`config.mk`:
```
export PLATFORM = asap7
export DESIGN_NAME = cic_interp_iq_param
export DESIGN_NICKNAME = d
export VERILOG_FILES = /design/src/rtl/cic_interp_iq_param.sv
export SDC_FILE = /design/constraint.sdc
export NUM_CORES = 1
export LEC_CHECK = 0
export ABC_AREA = 1
export BUFFER_PORTS_ARGS = -buffer_cell BUFx4_ASAP7_75t_R
export CAP_MARGIN = 20
export CORE_ASPECT_RATIO = 1.25
export CORE_MARGIN = 1
export CORE_UTILIZATION = 65
export CORNER = TC
export DETAILED_ROUTE_END_ITERATION = 8
export HOLD_SLACK_MARGIN = 12.0
export MAX_ROUTING_LAYER = M5
export PLACE_DENSITY_LB_ADDON = 0.1
export SETUP_SLACK_MARGIN = 15.0
export SYNTH_ARGS = -nofsm -noshare
export SYNTH_HDL_FRONTEND = slang
export SYNTH_SLANG_ARGS = --single-unit
```
`constraint.sdc`:
```
# times in ps, capacitances in fF
create_clock -name clk -period 1370 [get_ports clk]
set_clock_uncertainty 15 [all_clocks]
set_input_delay 0 -clock clk [delete_from_list [all_inputs] [get_ports clk]]
set_output_delay 0 -clock clk [all_outputs]
set_load 1 [all_outputs]
```
`src/rtl/cic_interp_iq_param.sv`:
```
// rtl/cic_interp_iq_param.sv - parametrised I/Q CIC interpolator with runtime rate, shift, round and saturate
// Ports:
//   clk, rst_n        clock, asynchronous active-low reset
//   clr               synchronous flush of comb/integrator state, phase and ovf
//   rate_i            interpolation rate R (clamped to 2..RMAX, sampled at accept)
//   shift_i           arithmetic right shift applied to the integrator output
//   gain_i            signed Q1.15 gain trim, only used when CIC_GAIN_COMP_EN is defined
//   s_valid/s_ready   input handshake, s_real/s_imag input I/Q pair
//   m_valid/m_ready   output handshake, m_real/m_imag output I/Q pair
//   ovf               sticky saturation flag
// Optional feature macro: CIC_GAIN_COMP_EN (adds a registered Q1.15 gain stage, latency 3 instead of 2)
module cic_interp_iq_param #(
    parameter int DW   = 16,
    parameter int N    = 3,
    parameter int RMAX = 16,
    localparam int RW  = $clog2(RMAX + 1),
    localparam int IW  = DW + N * $clog2(RMAX)
) (
    input  logic                 clk,
    input  logic                 rst_n,
    input  logic                 clr,
    input  logic [RW-1:0]        rate_i,
    input  logic [4:0]           shift_i,
    input  logic signed [15:0]   gain_i,
    input  logic                 s_valid,
    output logic                 s_ready,
    input  logic signed [DW-1:0] s_real,
    input  logic signed [DW-1:0] s_imag,
    output logic                 m_valid,
    input  logic                 m_ready,
    output logic signed [DW-1:0] m_real,
    output logic signed [DW-1:0] m_imag,
    output logic                 ovf
);
    // SW holds a shifted+rounded accumulator (one bit of headroom for the rounding add),
    // PW holds that value times a 16-bit gain before the final saturation.
    localparam int SW = IW + 1;
    localparam int PW = SW + 16;
    localparam logic signed [PW-1:0] SMAX = {{(PW-DW+1){1'b0}}, {(DW-1){1'b1}}};
    localparam logic signed [PW-1:0] SMIN = {{(PW-DW+1){1'b1}}, {(DW-1){1'b0}}};

    typedef enum logic {IDLE, RUN} state_t;

    state_t                state, state_nxt;
    logic                  live;
    logic [RW-1:0]         rate_q, rate_c, p;
    logic                  stall, accept, adv, last, ld;
    logic signed [IW-1:0]  cd  [2][N];
    logic signed [IW-1:0]  co  [2];
    logic signed [IW-1:0]  ig  [2][N];
    logic signed [IW-1:0]  cs  [2][N+1];
    logic signed [IW-1:0]  ign [2][N];
    logic signed [IW-1:0]  inj [2];
    logic signed [SW-1:0]  shv [2];
    logic signed [PW-1:0]  pre [2];

    // Round half-up then arithmetic shift; computed wide so 2^(sh-1) never overflows.
    function automatic logic signed [SW-1:0] scale(input logic signed [IW-1:0] acc, input logic [4:0] sh);
        logic signed [IW+32:0] ext, rnd;
        ext = {{33{acc[IW-1]}}, acc};
        rnd = (sh == 5'd0) ? '0 : ({{IW{1'b0}}, 33'd1} << (sh - 5'd1));
        return SW'((ext + rnd) >>> sh);
    endfunction

    function automatic logic signed [PW-1:0] widen(input logic signed [SW-1:0] v);
        return {{16{v[SW-1]}}, v};
    endfunction

    function automatic logic oor(input logic signed [PW-1:0] x);
        return (x > SMAX) || (x < SMIN);
    endfunction

    function automatic logic signed [DW-1:0] clip(input logic signed [PW-1:0] x);
        if (x > SMAX) return SMAX[DW-1:0];
        if (x < SMIN) return SMIN[DW-1:0];
        return x[DW-1:0];
    endfunction

    assign stall  = m_valid & ~m_ready;
    assign accept = s_valid & s_ready;

    always_comb begin
        rate_c = rate_i;
        if (rate_i < RW'(2))         rate_c = RW'(2);
        else if (rate_i > RW'(RMAX)) rate_c = RW'(RMAX);
    end

    // Combs at input rate, then the integrator cascade (each stage sees the
    // freshly updated value of the previous one, so there is no per-stage delay).
    always_comb begin
        cs[0][0] = {{(IW-DW){s_real[DW-1]}}, s_real};
        cs[1][0] = {{(IW-DW){s_imag[DW-1]}}, s_imag};
        for (int c = 0; c < 2; c++) begin
            for (int k = 0; k < N; k++) cs[c][k+1] = cs[c][k] - cd[c][k];
            inj[c]    = (p == '0) ? co[c] : '0;
            ign[c][0] = ig[c][0] + inj[c];
            for (int k = 1; k < N; k++) ign[c][k] = ig[c][k] + ign[c][k-1];
            shv[c] = scale(ign[c][N-1], shift_i);
        end
    end

    always_ff @(posedge clk or negedge rst_n) begin
        if (!rst_n) state <= IDLE;
        else        state <= state_nxt;
    end

    always_comb begin
        state_nxt = state;
        s_ready   = 1'b0;
        adv       = 1'b0;
        last      = (p == rate_q - RW'(1));
        case (state)
            IDLE: begin
                s_ready = live & ~stall;
                if (s_valid && s_ready) state_nxt = RUN;
            end
            RUN: begin
                adv     = ~stall;
                s_ready = live & ~stall & last;
                if (adv && last && !(s_valid && s_ready)) state_nxt = IDLE;
            end
        endcase
        if (clr) state_nxt = IDLE;
    end

    always_ff @(posedge clk or negedge rst_n) begin
        if (!rst_n) begin
            live   <= 1'b0;
            rate_q <= '0;
            p      <= '0;
            for (int c = 0; c < 2; c++) begin
                co[c] <= '0;
                for (int k = 0; k < N; k++) begin
                    cd[c][k] <= '0;
                    ig[c][k] <= '0;
                end
            end
        end else if (clr) begin
            live <= 1'b1;
            p    <= '0;
            for (int c = 0; c < 2; c++) begin
                co[c] <= '0;
                for (int k = 0; k < N; k++) begin
                    cd[c][k] <= '0;
                    ig[c][k] <= '0;
                end
            end
        end else begin
            live <= 1'b1;
            // accept and adv both already imply no stall
            if (accept) begin
                rate_q <= rate_c;
                p      <= '0;
                for (int c = 0; c < 2; c++) begin
                    co[c] <= cs[c][N];
                    for (int k = 0; k < N; k++) cd[c][k] <= cs[c][k];
                end
            end
            if (adv) begin
                for (int c = 0; c < 2; c++)
                    for (int k = 0; k < N; k++) ig[c][k] <= ign[c][k];
                if (!accept) p <= last ? '0 : p + RW'(1);
            end
        end
    end

`ifdef CIC_GAIN_COMP_EN
    logic                 v1;
    logic signed [SW-1:0] shq [2];

    always_ff @(posedge clk or negedge rst_n) begin
        if (!rst_n) begin
            v1     <= 1'b0;
            shq[0] <= '0;
            shq[1] <= '0;
        end else if (clr) begin
            v1     <= 1'b0;
            shq[0] <= '0;
            shq[1] <= '0;
        end else if (!stall) begin
            v1 <= adv;
            if (adv) begin
                shq[0] <= shv[0];
                shq[1] <= shv[1];
            end
        end
    end

    // Q1.15 multiply, round half-up back to integer scale; saturation follows in the output stage.
    always_comb begin
        for (int c = 0; c < 2; c++)
            pre[c] = ((PW'(shq[c]) * PW'(gain_i)) + PW'(16384)) >>> 15;
    end
    assign ld = v1;
`else
    logic unused_gain;
    assign unused_gain = ^gain_i;

    always_comb begin
        for (int c = 0; c < 2; c++) pre[c] = widen(shv[c]);
    end
    assign ld = adv;
`endif

    always_ff @(posedge clk or negedge rst_n) begin
        if (!rst_n) begin
            m_valid <= 1'b0;
            m_real  <= '0;
            m_imag  <= '0;
            ovf     <= 1'b0;
        end else if (clr) begin
            m_valid <= 1'b0;
            m_real  <= '0;
            m_imag  <= '0;
            ovf     <= 1'b0;
        end else if (!stall) begin
            m_valid <= ld;
            if (ld) begin
                m_real <= clip(pre[0]);
                m_imag <= clip(pre[1]);
                ovf    <= ovf | oor(pre[0]) | oor(pre[1]);
            end
        end
    end
endmodule

```
==> metrics.yaml <==
outcome: "finished, final reports clean"
r2r_slack_ps: 53
syn-cell-area_sq_um: 718
m3_usage: 0.361
cts-root-buf: "BUFx8"
clk_latency_ps: 103
use_m2: 0.343
nets: 7054
ys_seq_elements: 389
nFillCells: 5902
synth-simple-area-share: 0.292
via_count: 55100
numPortBuffers: 81
clock.fmax_mhz: 759
drive_above_1_share: 0.200
slowest_stage: "DFFASRHQNx1"
grt.m4_usage: 0.0199
drv_cap: 0
criticalPathCategory: "reg2reg"
drt_first_pass_iters: 4
die_h_um: 39.1
cp_num_buf_inv: 8
top_usage_layer: "M3"
hold_violations: 0
setup_viol: 0
grt_usage: 0.203
slew_violations: 0
n_antenna_cell: 0
synth_cell_type_count: 46
avgRoutedWirePerCell_um: 2.22
fin_util: 0.716
avgSynthCellArea_sq_um: 0.116
r2r_end: "m_real[1]$_DFFE_PN0P_"
grt_max_degree: 157
rows: 137
grt_overflow: 0
clockBufferDepth: 3
pwr_density_cell_mw_per_mm2: 1810
die_area_sq_mm: 0.00124
ys_seq_area_frac: 0.206
gp_congestion: 0.763
initial_core_util: 0.654
grt_pass1_vias: 50200
synth_fa_ha_area_frac: 0.0218
yosysWarnings: 1
r2r-start: "p[0]$_DFF_PN0_"
cp.arrival_ps: 1381
synth.top_cell.area_share: 0.206
cp_common_cell: "NAND2x1"
synthTopCellsByArea: "DFFASRHQNx1, OAI21x1, AOI21x1, NAND2x1, NOR2x1"
cp_max_fo: 14
critPathLaunchType: "flip-flop"
clk_transition_reported_paths_ps: 17
yosysTopAreaCell: "DFFASRHQNx1"
htree_levels: 1
critical_path_required_ps: 1434
relSlewSlack: 0.0894
path_delay_family: "simple AND/OR/NAND/NOR gates"
numCtsBuffers: 24
grt_setup_unrepaired: "true"
die_x_um: 31.7
path_depth: 48
yosys.area_share.xor_xnor: 0.0579
synth_compound_area_frac: 0.340
timing.final.crit_share: 0.961
fin_worst_hold_slack_ps: 21.9
netlist_instances: 6193
synth_comb_area_leader: "compound AO/OA/AOI/OAI gates"
ant_nets: 0
ios: 98
coreArea_sq_mm: 0.00110
endpoint_kind: "flip-flop"
clock_sinks: 389
grt_pass1_wl_um: 25600
reg2reg_depth: 48
post-route-min-period_ps: 1317
leakage_uw: 0.624
ys.flop_type: "DFFASRHQNx1"
drc: 0
via_per_inst: 7.56
cts_tree: "built"
ir_drop_v: 0.00120
tightest_slew_ps: 291
slowest_delay_ps: 82
hold_path.class: "in2async"
area_growth_pct: 9.38
synthArstFlopShare: 1.00
hpwl_um: 12400
wl_um: 16200
first_iter_violations: 925
[placed cells by master, fill, tap and decap left out, types with 21 or more instances in the layout]
master,synthesis,final
INVx1,999,984
NAND2x1,744,726
NOR2x1,693,686
OAI21x1,684,684
AOI21x1,671,671
TIEHIx1,1,390
DFFASRHQNx1,389,389
BUFx2,148,318
AND2x2,266,266
AO21x1,227,227
XOR2x2,216,216
AO22x1,181,181
NAND3x1,139,134
AO32x1,123,123
OA21x2,89,89
BUFx4,1,80
BUFx3,4,80
NAND2x2,43,61
NOR3x1,61,60
AND3x1,58,58
FAx1,58,58
OAI22x1,53,53
OR3x1,50,50
XNOR2x2,42,42
NOR2x2,29,36
OR2x2,36,36
INVx2,18,33
MAJx2,29,29
AO221x1,23,23
AOI211x1,23,23
BUFx16f,0,21
[layout make-up]
cell class	count	area, sq um	share of cell area
sequential	389	147	0.188
timing repair buffer	496	41.4	0.0528
clock buffer	33	8.51	0.0108
multi-input combinational	4610	513	0.654
tie	390	17.1	0.0217
tap	343	10.0	0.0127
clock inverter	11	1.85	0.00236
inverter	1022	45.3	0.0578
[timing repair]
action	in CTS	in global routing
setup endpoints to repair	31	31
setup buffers	15	60
hold buffers	316	0
endpoints found under the hold margin	563	0
pin swaps	8	33
cloned	0	0
[power breakdown]
part	switching (uW)	internal [uW]
sequential	23.0	242
clock	136	135
combinational	543	342
total	702	720
[worst max-delay path by stage]
stage,startpoint,end
detailed placement,p[1]$_DFF_PN0_,ovf$_DFFE_PN0P_
global route,p[0]$_DFF_PN0_,m_real[5]$_DFFE_PN0P_
finish,p[0]$_DFF_PN0_,m_real[1]$_DFFE_PN0P_
global placement,p[1]$_DFF_PN0_,ovf$_DFFE_PN0P_
floorplan,p[1]$_DFF_PN0_,m_imag[0]$_DFFE_PN0P_
CTS,p[0]$_DFF_PN0_,m_real[5]$_DFFE_PN0P_
[cell families (layout without fill, tap and decap cells)]
| family | Yosys count | in the layout |
|---|---|---|
| simple gates | 2163 | 2163 |
| compound gates | 2101 | 2101 |
| buf+inv | 1193 | 1562 |
| flops | 389 | 389 |
| xor+xnor | 259 | 259 |
| fa+ha+maj | 87 | 87 |
| other cells | 1 | 390 |
[Yosys cell counts (all sizes together) (23+ instances only)]
master	instances
OAI21	684
INV	1022
OAI22	53
NOR3	61
XNOR2	42
OA21	89
OR3	50
XOR2	217
FA	58
AND3	58
DFFASRHQN	389
OR2	36
AO32	123
AOI211	23
BUF	171
NAND2	787
NAND3	144
AND2	267
MAJ	29
NOR2	722
AO21	227
AO221	23
AOI21	671
AO22	181
[worst min-delay path, delay by kind of cell]
kind	cells	cell delay (ps)
buffers and inverters	9	156
[metrics by stage]
stage          std cells  setup WS [ps]  power, uW  instance area (sq um)  TNS, ps
6_report            7294           53.1       1420                    785        0
5_1_grt             7294           10.4       1480                    785        0
4_1_cts             7234           18.4       1410                    777        0
3_5_place_dp        6859          -30.9       1120                    742     -309
3_3_place_gp        6859          -3.77       1110                    742    -3.77
2_1_floorplan       6582           70.1       1030                    735        0
[registers in the layout, summed over array words and instances, names as in the netlist]
name	flops
cd	119
live	1
p	5
m_valid	1
co	56
m_real	16
ig	168
rate_q	5
m_imag	16
ovf	1
state	1
[metal layers]
layer	up-vias	wire length [um]
M1	21500	-
M4	198	1490
M3	2990	8930
M2	30500	5340
M5	0	411
M6	0	0
M7	-	0
Note: power is estimated with default switching activity, not from simulation.
